--- src/rtl/game_pkg.sv ---
// Shared game encodings and limits for the goose/bean collision controller.
package game_pkg;

  typedef enum logic [1:0] {
    IDLE = 2'd0,
    RUN  = 2'd1,
    HIT  = 2'd2,
    OVER = 2'd3
  } game_state_t;

  localparam logic [9:0]  V_ACTIVE  = 10'd480;
  localparam logic [13:0] SCORE_MAX = 14'd9999;

endpackage

--- src/rtl/btn_edge.sv ---
// Two-flop synchronizer for the start button followed by a registered
// rising-edge detector; pulse is one clk wide.
module btn_edge (
  input  logic clk,
  input  logic reset,
  input  logic btn,
  output logic pulse
);

  logic sync1, sync2, sync3;

  always_ff @(posedge clk) begin
    if (!reset) begin
      sync1 <= 1'b0;
      sync2 <= 1'b0;
      sync3 <= 1'b0;
      pulse <= 1'b0;
    end else begin
      sync1 <= btn;
      sync2 <= sync1;
      sync3 <= sync2;
      pulse <= sync2 & ~sync3;
    end
  end

endmodule

--- src/rtl/collision_ctrl.sv ---
// Game controller: per-frame goose/bean overlap detection, game FSM, score
// and high score, plus freeze/restart controls for the obstacle renderer.
//
//   state | meaning
//   IDLE  | waiting for the first start press after reset
//   RUN   | game active, clean frames advance the score
//   HIT   | hit-stop freeze, obstacles frozen for HIT_FRAMES frames
//   OVER  | game ended, score held, waiting for a restart press
module collision_ctrl
  import game_pkg::*;
#(
  parameter int HIT_THRESH = 4,
  parameter int HIT_FRAMES = 30,
  parameter int SCORE_DIV  = 6
) (
  input  logic        clk,
  input  logic        reset,
  input  logic        pix_en,
  input  logic [9:0]  x,
  input  logic [9:0]  y,
  input  logic        video_on,
  input  logic        goose,
  input  logic        bean,
  input  logic        start_btn,
  output logic        check_hit,
  output logic        game_rst,
  output logic [1:0]  state,
  output logic [13:0] score,
  output logic [13:0] hi_score
);

  localparam int HW = $clog2(HIT_FRAMES + 1);
  localparam int DW = $clog2(SCORE_DIV + 1);
  localparam logic [HW-1:0] HIT_LAST = HW'(HIT_FRAMES - 1);
  localparam logic [DW-1:0] DIV_LAST = DW'(SCORE_DIV - 1);
  localparam logic [3:0]    THRESH   = 4'(HIT_THRESH);

  game_state_t   st;
  logic          start_pulse;
  logic [9:0]    y_q;
  logic [3:0]    ovl_cnt;
  logic [3:0]    ovl_total;
  logic [HW-1:0] hit_left;
  logic [DW-1:0] div_left;
  logic          frame_tick;
  logic          ovl_px;
  logic          x_unused;

  btn_edge u_btn_edge (
    .clk   (clk),
    .reset (reset),
    .btn   (start_btn),
    .pulse (start_pulse)
  );

  // Column position does not matter for overlap counting.
  assign x_unused   = ^x;
  assign frame_tick = pix_en && (y == V_ACTIVE) && (y_q != V_ACTIVE);
  assign ovl_px     = pix_en & video_on & goose & bean;
  // Includes the current pixel so an overlap on the tick cycle still counts.
  assign ovl_total  = (ovl_px && (ovl_cnt != 4'hF)) ? ovl_cnt + 4'd1 : ovl_cnt;
  assign state      = st;

  always_ff @(posedge clk) begin
    if (!reset) begin
      y_q <= '0;
    end else if (pix_en) begin
      y_q <= y;
    end
  end

  always_ff @(posedge clk) begin
    if (!reset) begin
      st        <= IDLE;
      check_hit <= 1'b0;
      game_rst  <= 1'b0;
      score     <= '0;
      hi_score  <= '0;
      ovl_cnt   <= '0;
      hit_left  <= '0;
      div_left  <= '0;
    end else begin
      game_rst <= 1'b0;
      if (frame_tick) begin
        ovl_cnt <= '0;
      end else if (st == RUN) begin
        ovl_cnt <= ovl_total;
      end

      case (st)
        IDLE, OVER: begin
          if (start_pulse) begin
            st        <= RUN;
            game_rst  <= 1'b1;
            check_hit <= 1'b0;
            score     <= '0;
            div_left  <= DIV_LAST;
            ovl_cnt   <= '0;
          end
        end
        RUN: begin
          if (frame_tick) begin
            if (ovl_total >= THRESH) begin
              st        <= HIT;
              check_hit <= 1'b1;
              hit_left  <= HIT_LAST;
            end else if (div_left == '0) begin
              div_left <= DIV_LAST;
              if (score != SCORE_MAX) score <= score + 14'd1;
            end else begin
              div_left <= div_left - 1'b1;
            end
          end
        end
        HIT: begin
          if (frame_tick) begin
            if (hit_left == '0) begin
              st <= OVER;
              if (score > hi_score) hi_score <= score;
            end else begin
              hit_left <= hit_left - 1'b1;
            end
          end
        end
        default: ;
      endcase
    end
  end

endmodule

--- config.mk ---
export PLATFORM = asap7
export DESIGN_NAME = collision_ctrl
export DESIGN_NICKNAME = d
export VERILOG_FILES = /design/src/rtl/game_pkg.sv /design/src/rtl/btn_edge.sv /design/src/rtl/collision_ctrl.sv
export SDC_FILE = /design/constraint.sdc
export NUM_CORES = 1
export LEC_CHECK = 0
export BUFFER_PORTS_ARGS = -buffer_cell BUFx2_ASAP7_75t_R
export CORE_MARGIN = 1.5
export CORE_UTILIZATION = 45
export CORNER = BC
export CTS_BUF_LIST = BUFx8_ASAP7_75t_R
export CTS_CLUSTER_SIZE = 20
export DETAILED_ROUTE_END_ITERATION = 10
export GPL_ROUTABILITY_DRIVEN = 0
export GPL_TIMING_DRIVEN = 1
export PLACE_DENSITY = 0.75
export SYNTH_ARGS = -nofsm -noshare
export SYNTH_HDL_FRONTEND = slang
export SYNTH_SLANG_ARGS = --single-unit
export TNS_END_PERCENT = 30
--- constraint.sdc ---
# times in ps, capacitances in fF
create_clock -name clk -period 290 [get_ports clk]
set_input_delay 29 -clock clk [delete_from_list [all_inputs] [get_ports clk]]
set_output_delay 29 -clock clk [all_outputs]
set_load 1 [all_outputs]
==> results of run 1 <==
-- power groups by stage --
stage	logic, mW	registers, mW	clock network, mW
3_3_place_gp	0.0338	0.320	0
2_1_floorplan	0.0265	0.320	0
6_report	0.0341	0.311	0.273
4_1_cts	0.0342	0.311	0.276
3_5_place_dp	0.0341	0.320	0
5_1_grt	0.0359	0.311	0.285
-- state kept, by name (all words and copies together), names as in the netlist, 2 cells and up --
register and cells:
ovl_cnt 4, hit_left 5, div_left 3, hi_score 14
score 14, y_q 10, state 2
-- timing repair --
action	in CTS	in global routing
hold endpoints to repair	0	1
setup buffers	0	0
hold buffers	0	1
-- worst max-delay path, stage by stage (launching register included) --
cell,delay [ps]
DFFHQNx1,56
XOR2x2,29
AO221x1,22
AO21x1,20
OR5x1,33
AND3x1,37
BUFx3,27
AOI21x1,10
AOI211x1,9
-- worst min path at each step --
stage	slack [ps]	end	cells past startpoint
floorplan	31	u_btn_edge.sync1	1
global placement	33	u_btn_edge.pulse	1
detailed placement	33	u_btn_edge.sync2	1
CTS	0.2	u_btn_edge.sync1	2
global route	4	y_q[9]	2
finish	5	y_q[9]	2
-- cells in the mapped netlist, types with 7 or more instances --
cell type / count / area share, %
AND2x2: 18 / 3.3
AND3x1: 15 / 2.8
AND4x1: 12 / 2.6
AO21x1: 12 / 2.2
AOI211x1: 12 / 4.4
AOI21x1: 12 / 3.0
BUFx2: 9 / 1.4
BUFx3: 7 / 1.3
DFFHQNx1: 58 / 36
INVx1: 48 / 4.4
NAND2x1: 24 / 4.4
NOR2x1: 9 / 1.7
OA211x2: 19 / 4.7
OA21x2: 32 / 6.9
OR3x1: 7 / 1.3
XNOR2x2: 8 / 2.7
-- stage by stage --
stage | std cells | setup WS (ps)
floorplan | 364 | 51.7
global placement | 474 | 38.3
detailed placement | 474 | 37.8
CTS | 489 | 41.7
global route | 490 | 31.6
finish | 490 | 41.3
-- layer usage --
layer	vias to the layer above	part of all wire, %	track usage [%]
M3	160	47	12.1
M1	1382	-	-
M5	0	1.8	1.28
M6	0	0	0
M2	1786	41	13.6
M7	-	0	0
M4	20	9.8	3.12
-- cell type report --
class,instances,area [um2]
fill,521,48.0
multi-input combinational,233,26.1
sequential,58,16.9
timing repair buffer,58,4.42
inverter,52,2.36
tap,74,2.16
clock buffer,9,1.57
clock inverter,6,0.423
-- logic make-up after synthesis --
family          synth area share [%]
simple gates                    21.5
flops                           35.7
buf+inv                         9.14
xor+xnor                        3.39
fa+ha+maj                      0.277
compound gates                  29.9
==> impl_metrics.tcl, run 1 <==
set metrics [dict create \
    status "completed" \
    netSwitchingFraction_pct 23.6 \
    syn-cell-area_um2 47.4 \
    r2r_end "hi_score[7]" \
    ios 59 \
    final.period_utilization_pct 85.8 \
    setup_tns_ps 0 \
    synthDistinctLibCells 42 \
    die_width_um 13.3 \
    initial_core_util_pct 46.5 \
    finish.utilization_pct 52.9 \
    num_antenna_cells 0 \
    hold_viol_final 0 \
    cts.htree.levels 3 \
    ys_ff_latch 58 \
    clkSinkCount 58 \
    syn2layout_area_growth_pct 13.9 \
    fp.dieArea_um2 176 \
    seq_area_frac_synth_pct 35.7 \
    clk_latency_ps 40 \
    leakagePower_nw 36.3 \
    cp-start-kind "register" \
    cap_violations 0 \
    fp-row-count 37 \
    syn-num-nets 391 \
    yosys_warnings 1 \
    endpoint "hi_score[7]" \
    grt_pass1_vias 3158 \
    maxSlewViolCount 0 \
    min_from "y[9]" \
    peakVddDrop_mv 4.78 \
    dr_wl_m4_um 86 \
    r2r_start "score[5]" \
    p_int_uw 473 \
    ys_async_sr_fraction_pct 0 \
    report.final.setup_viol 0 \
    routed-wl-m3_um 414 \
    detail-route-antenna-nets 0 \
    cp-startpoint "score[5]" \
    avgSynthCellArea_um2 0.130 \
    post_drt_wl_per_cell_um 1.79 \
    drt_first_pass_iters 3 \
    p_per_area_nw_per_um2 11500 \
    clockRootBuffer "BUFx8" \
    grt_max_degree 40 \
    dr.first_iter.drc_count 99 \
    drt_drc_violations_left 0 \
    grt-ovfl-total 0 \
    ff2ff_path_depth 8 \
    seq_power_share_pct 50.3 \
    ctsResizeCount 0 \
    comb_power_share_pct 5.5 \
    vias_per_cell 6.83 \
    reg2reg_slack_ps 41 \
    arrival_ps 284 \
    wl_um 875 \
    hold_class "primary input to register" \
    final_cell_mix "DFFHQNx1 (58), INVx1 (49), BUFx2 (49)" \
    pwr-share-clk_pct 44.2 \
    port_buffers 48 \
    cts_buffers 9 \
    core_area_um2 102 \
    dp_hpwl_um 666 \
    skew_ps 2.11 \
    vias 3348 \
    clkTransAtPathRegs_ps 11 \
    fp.dieH_um 13.3 \
    cp_data_required_time_ps 325 \
    mostFrequentLayoutCell "DFFHQNx1" \
    fmaxAchievable_mhz 4020 \
    switchingPower_uw 146 \
    drive_above_1_share_pct 40.4 \
    postLayoutCellArea_um2 54.0 \
    grt_util_all_layers_pct 6.17 \
    cp_max_fo 8 \
    max_slew.worst_pin.slew_ps 106 \
    route.layer.m2.wl_um 359 \
    nets 439 \
    grt_pass1_wl_um 1470 \
    cp-end-kind "register" \
    slew_headroom_pct 66.8 \
    holdWs_ps 5.38 \
    crit_type "register to register" \
    finalCriticalPeriod_ps 249 \
    finalPower_uw 618 \
    cts_tree "done" \
    rsz0062_at_grt "false" \
    clock_path_buffers 2 \
    placed_area_um2 51.9 \
    syn_inst 364 \
    ys.flop_type "DFFHQNx1" \
]
Note: power is estimated with default switching activity, not from simulation.
==> inputs of run 2 (changes only) <==
--- a/config.mk
+++ b/config.mk
@@ -15,6 +15,7 @@
 export GPL_ROUTABILITY_DRIVEN = 0
 export GPL_TIMING_DRIVEN = 1
 export PLACE_DENSITY = 0.75
+export RECOVER_POWER = 50
 export SYNTH_ARGS = -nofsm -noshare
 export SYNTH_HDL_FRONTEND = slang
 export SYNTH_SLANG_ARGS = --single-unit
==> impl_metrics.tcl, run 2 (same netlist as run 1, synthesis figures left out) <==
set metrics [dict create \
    nets 439 \
    ios 59 \
    clk_latency_ps 40 \
    finalPower_uw 618 \
    fmaxAchievable_mhz 4010 \
    instances_no_fill 490 \
    holdWs_ps 5.38 \
    cts_buffers 9 \
    setup_tns_ps 0 \
    initial_core_util_pct 46.5 \
    post_drt_wl_per_cell_um 1.79 \
    status "completed" \
    grt_max_degree 40 \
    clockRootBuffer "BUFx8" \
    leakagePower_nw 36.1 \
    crit_type "register to register" \
    dr.first_iter.drc_count 97 \
    num_antenna_cells 0 \
    cp-end-kind "register" \
    drive_above_1_share_pct 39.9 \
    reg2reg_slack_ps 41 \
    slew_headroom_pct 66.8 \
    fp-row-count 37 \
    drt_first_pass_iters 3 \
    dp_hpwl_um 666 \
    wl_um 876 \
    finalCriticalPeriod_ps 249 \
    cp-start-kind "register" \
    clkSinkCount 58 \
    peakVddDrop_mv 4.78 \
    grt-ovfl-total 0 \
    seq_power_share_pct 50.3 \
    fp.dieH_um 13.3 \
    final.period_utilization_pct 85.9 \
    port_buffers 48 \
    netSwitchingFraction_pct 23.6 \
    cts.htree.levels 3 \
    arrival_ps 284 \
    post-cts-setup-buffer-count 0 \
    comb_power_share_pct 5.5 \
    dp.cells 474 \
    syn2layout_area_growth_pct 13.8 \
    grt_pass1_vias 3158 \
    vias 3352 \
    fp.dieArea_um2 176 \
    clkTransAtPathRegs_ps 11 \
    skew_ps 2.11 \
    mostFrequentLayoutCell "DFFHQNx1" \
    drt_drc_violations_left 0 \
    hold_viol_final 0 \
    final_cell_mix "DFFHQNx1 (58), BUFx2 (52), INVx1 (51)" \
    maxSlewViolCount 0 \
    report.final.setup_viol 0 \
    die_width_um 13.3 \
    cp_max_fo 8 \
    grt_pass1_wl_um 1470 \
    core_area_um2 102 \
    p_per_area_nw_per_um2 11500 \
    fillers 526 \
    rsz0062_at_grt "false" \
    pwr-share-clk_pct 44.2 \
    cts_tree "done" \
    cp_data_required_time_ps 325 \
    switchingPower_uw 146 \
    vias_per_cell 6.84 \
    grt_util_all_layers_pct 6.17 \
    detail-route-antenna-nets 0 \
    p_int_uw 473 \
    hold_class "primary input to register" \
    clock_path_buffers 2 \
    max_slew.worst_pin.slew_ps 106 \
    reg.largest.list "hi_score x14, score x14, y_q x10" \
    cap_violations 0 \
]
## run 2: cell types whose count changed in the layout (fill, tap and decap cells not counted)
cell	change
BUFx2	+3
INVx1	+2
BUFx3	-3
INVx2	-2
## run 2: final timing paths
path | to | startpoint | cells past startpoint
hold reg to reg | u_btn_edge.sync2 | u_btn_edge.sync1 | 1
hold / removal | y_q[9] | y[9] | 2
setup / recovery | hi_score[7] | score[4] | 8
setup reg to reg | hi_score[7] | score[4] | 8
## run 2: power groups by stage
stage               Clock, mW  Sequential [mW]  Combinational, mW
finish                  0.273            0.311             0.0341
global route            0.285            0.311             0.0359
CTS                     0.276            0.311             0.0342
detailed placement          0            0.320             0.0341
global placement            0            0.320             0.0338
floorplan                   0            0.320             0.0265
## run 2: layer usage
layer | up-vias | share of wire (%) | track usage, % | routed length, um
M7 | - | 0 | 0 | 0
M6 | 0 | 0 | 0 | 0
M5 | 0 | 1.8 | 1.28 | 16
M4 | 20 | 9.8 | 3.12 | 86
M3 | 163 | 47 | 12.1 | 413
M2 | 1787 | 41 | 13.6 | 359
M1 | 1382 | - | - | -
## run 2: critical path, stage by stage (launching register included)
cell	delay, ps
DFFHQNx1	55
INVx1	25
AO221x1	27
AO21x1	20
OR5x1	33
AND3x1	37
BUFx3	27
AOI21x1	10
AOI211x1	9
## run 2: repair_timing
item / in CTS / in global routing
gates resized for setup: 0 / 0
hold endpoints to repair: 0 / 1
hold buffers: 0 / 1
## run 2: cell type report
| class | instances | area [um2] | share of cell area [%] |
|---|---|---|---|
| tap | 74 | 2.16 | 4.00 |
| sequential | 58 | 16.9 | 31.4 |
| inverter | 52 | 2.33 | 4.33 |
| timing repair buffer | 58 | 4.37 | 8.11 |
| multi-input combinational | 233 | 26.1 | 48.5 |
| clock inverter | 6 | 0.423 | 0.784 |
| clock buffer | 9 | 1.57 | 2.92 |
## run 2: through the flow
step                      cell area [um2]  setup WS, ps  utilization, %
after floorplan                      47.4          51.7               -
after detailed placement             51.9          37.8            50.9
after global placement               51.9          38.3            50.9
after global routing                 53.9          29.8            52.9
final                                53.9          40.9            52.9
after CTS                            53.9          41.7            52.9
==> inputs of run 3 (changes only) <==
--- a/config.mk
+++ b/config.mk
@@ -5,6 +5,7 @@
 export SDC_FILE = /design/constraint.sdc
 export NUM_CORES = 1
 export LEC_CHECK = 0
+export ABC_AREA = 1
 export BUFFER_PORTS_ARGS = -buffer_cell BUFx2_ASAP7_75t_R
 export CORE_MARGIN = 1.5
 export CORE_UTILIZATION = 45
@@ -14,7 +15,7 @@
 export DETAILED_ROUTE_END_ITERATION = 10
 export GPL_ROUTABILITY_DRIVEN = 0
 export GPL_TIMING_DRIVEN = 1
-export PLACE_DENSITY = 0.75
+export PLACE_DENSITY = 0.74
 export RECOVER_POWER = 50
 export SYNTH_ARGS = -nofsm -noshare
 export SYNTH_HDL_FRONTEND = slang
==> impl_metrics.tcl, run 3 <==
set metrics [dict create \
    status "completed" \
    critPathSlowestCell "NOR3x1" \
    finalCriticalPeriod_ps 251 \
    grt-ovfl-total 0 \
    ys.flop_type "DFFHQNx1" \
    cts_tree "done" \
    crit_type "register to register" \
    initial_core_util_pct 46.8 \
    drt_first_pass_iters 3 \
    grt_pass1_vias 4056 \
    rsz0062_at_grt "false" \
    seq_area_frac_synth_pct 27.3 \
    maxSlewViolCount 0 \
    clk_latency_ps 40 \
    leakagePower_nw 43.5 \
    yosys.area.top_type "DFFHQNx1" \
    drive_above_1_share_pct 23.1 \
    skew_ps 2.52 \
    report.final.setup_viol 0 \
    syn2layout_area_growth_pct 10.5 \
    holdWs_ps 5.69 \
    nets 577 \
    fp.dieArea_um2 217 \
    slew_headroom_pct 54.2 \
    post_drt_wl_per_cell_um 1.79 \
    cp_max_fo 11 \
    placed_area_um2 66.4 \
    cts.htree.levels 3 \
    wl_um 1140 \
    dp_hpwl_um 894 \
    ctsHoldBuffers 0 \
    ys_async_sr_fraction_pct 0 \
    crit_path_cell_trace "INVx1 -> NAND2x1 -> AND3x1 -> AOI21x1 -> NOR3x1 -> NAND2x1 -> AOI21x1" \
    avgSynthCellArea_um2 0.123 \
    hold_viol_final 0 \
    ctsResizeCount 0 \
    clock_path_buffers 2 \
    vias 4114 \
    yosysMostFrequentCell "NAND2x1" \
    drt_drc_violations_left 0 \
    synth_common_cells "NAND2x1 (83), DFFHQNx1 (58), INVx1 (55)" \
    max_slew.worst_pin.slew_ps 147 \
    synthDistinctLibCells 25 \
    die_width_um 14.7 \
    yosys-top-cells-area "DFFHQNx1 (27%), NAND2x1 (12%), AOI21x1 (10%)" \
    setup_tns_ps 0 \
    grt_pass1_wl_um 1890 \
    max_stage_delay_ps 51 \
    fmaxAchievable_mhz 3980 \
    syn-num-nets 532 \
    finish.utilization_pct 51.7 \
    cp-start-kind "register" \
    final.period_utilization_pct 86.7 \
    cap_violations 0 \
    critical_path_buf_inv_count 1 \
    ys_ff_latch 58 \
    post-cts-setup-buffer-count 0 \
    cp_data_required_time_ps 316 \
    core_area_um2 132 \
    fp-row-count 42 \
    fp.dieH_um 14.7 \
    final_cell_mix "NAND2x1 (84), INVx1 (68), DFFHQNx1 (58)" \
    yosys_warnings 1 \
    detail-route-antenna-nets 0 \
    grt_util_all_layers_pct 6.75 \
    cp-end-kind "register" \
    syn-cell-area_um2 61.9 \
    arrival_ps 278 \
    crit_family "simple AND/OR/NAND/NOR gates" \
    synth_top_area_share_pct 27.3 \
    peakVddDrop_mv 2.93 \
    finalPower_uw 648 \
    reg.largest.list "hi_score x14, score x14, y_q x10" \
    dr.first_iter.drc_count 79 \
    grt_max_degree 20 \
    cts_buffers 9 \
    num_antenna_cells 0 \
    p_per_area_nw_per_um2 9490 \
    syn_inst 505 \
    port_buffers 48 \
    ios 59 \
    hold_class "primary input to register" \
    vias_per_cell 6.45 \
    clkTransAtPathRegs_ps 11 \
    clkSinkCount 58 \
    mostFrequentLayoutCell "NAND2x1" \
    clockRootBuffer "BUFx8" \
    postLayoutCellArea_um2 68.4 \
]
run 3: cell count changes in the layout (fill, tap and decap cells not counted), sizes merged, moves of 12 or more:
cell | before | now
AND4 | 14 | 1
AOI211 | 12 | 0
NAND2 | 25 | 89
NAND3 | 2 | 27
XOR2 | 2 | 14
NOR2 | 9 | 55
OA21 | 32 | 5
INV | 58 | 74
AOI21 | 12 | 53
OA211 | 19 | 7
OAI21 | 4 | 45
AND2 | 18 | 6
run 3: cells by family (layout without fill, tap and decap cells):
family | Yosys count | count (layout) | synth area share [%]
AND/OR/NAND/NOR | 198 | 198 | 33.7
XOR/XNOR | 26 | 26 | 6.74
flip-flops | 58 | 58 | 27.3
buffers and inverters | 93 | 142 | 8.77
AO/OA/AOI/OAI | 130 | 130 | 23.4
run 3: final timing paths:
path                            cells past startpoint                to  slack, ps             start
worst max-delay path                                7          score[6]         39          state[0]
worst min-delay path                                3            y_q[0]          6              y[0]
worst max register to register                      7          score[6]         39          state[0]
worst min register to register                      1  u_btn_edge.sync2         33  u_btn_edge.sync1
run 3: worst reg2reg max path, stage delays in order (launching register included):
cell	delay [ps]
DFFHQNx1	36
INVx1	19
NAND2x1	43
AND3x1	35
AOI21x1	24
NOR3x1	52
NAND2x1	19
AOI21x1	10
run 3: stage by stage:
stage | worst slack [ps] | std cells
6_report | 38.5 | 638
5_1_grt | 29.7 | 638
4_1_cts | 51.8 | 637
3_5_place_dp | 48.8 | 622
3_3_place_gp | 50.8 | 622
2_1_floorplan | 81.4 | 505
run 3: final cells by class:
class,instances,area (um2)
clock buffer,11,1.92
timing repair buffer,57,4.27
clock inverter,4,0.219
multi-input combinational,354,39.5
fill,712,63.9
sequential,58,16.9
inverter,70,3.11
tap,84,2.45
run 3: report_power, final:
part           switching (mW)  internal, mW
Combinational          0.0293        0.0175
Sequential            0.00365         0.308
Clock                   0.116         0.174
Total                   0.149         0.499
run 3: routing by layer:
metal  vias up  GRT usage, %  wire, um
M3         142          14.6       595
M6           0             0         0
M1        1703             -         -
M7           -             0         0
M2        2245          14.2       453
M5           0         0.976        14
M4          24          2.73        79
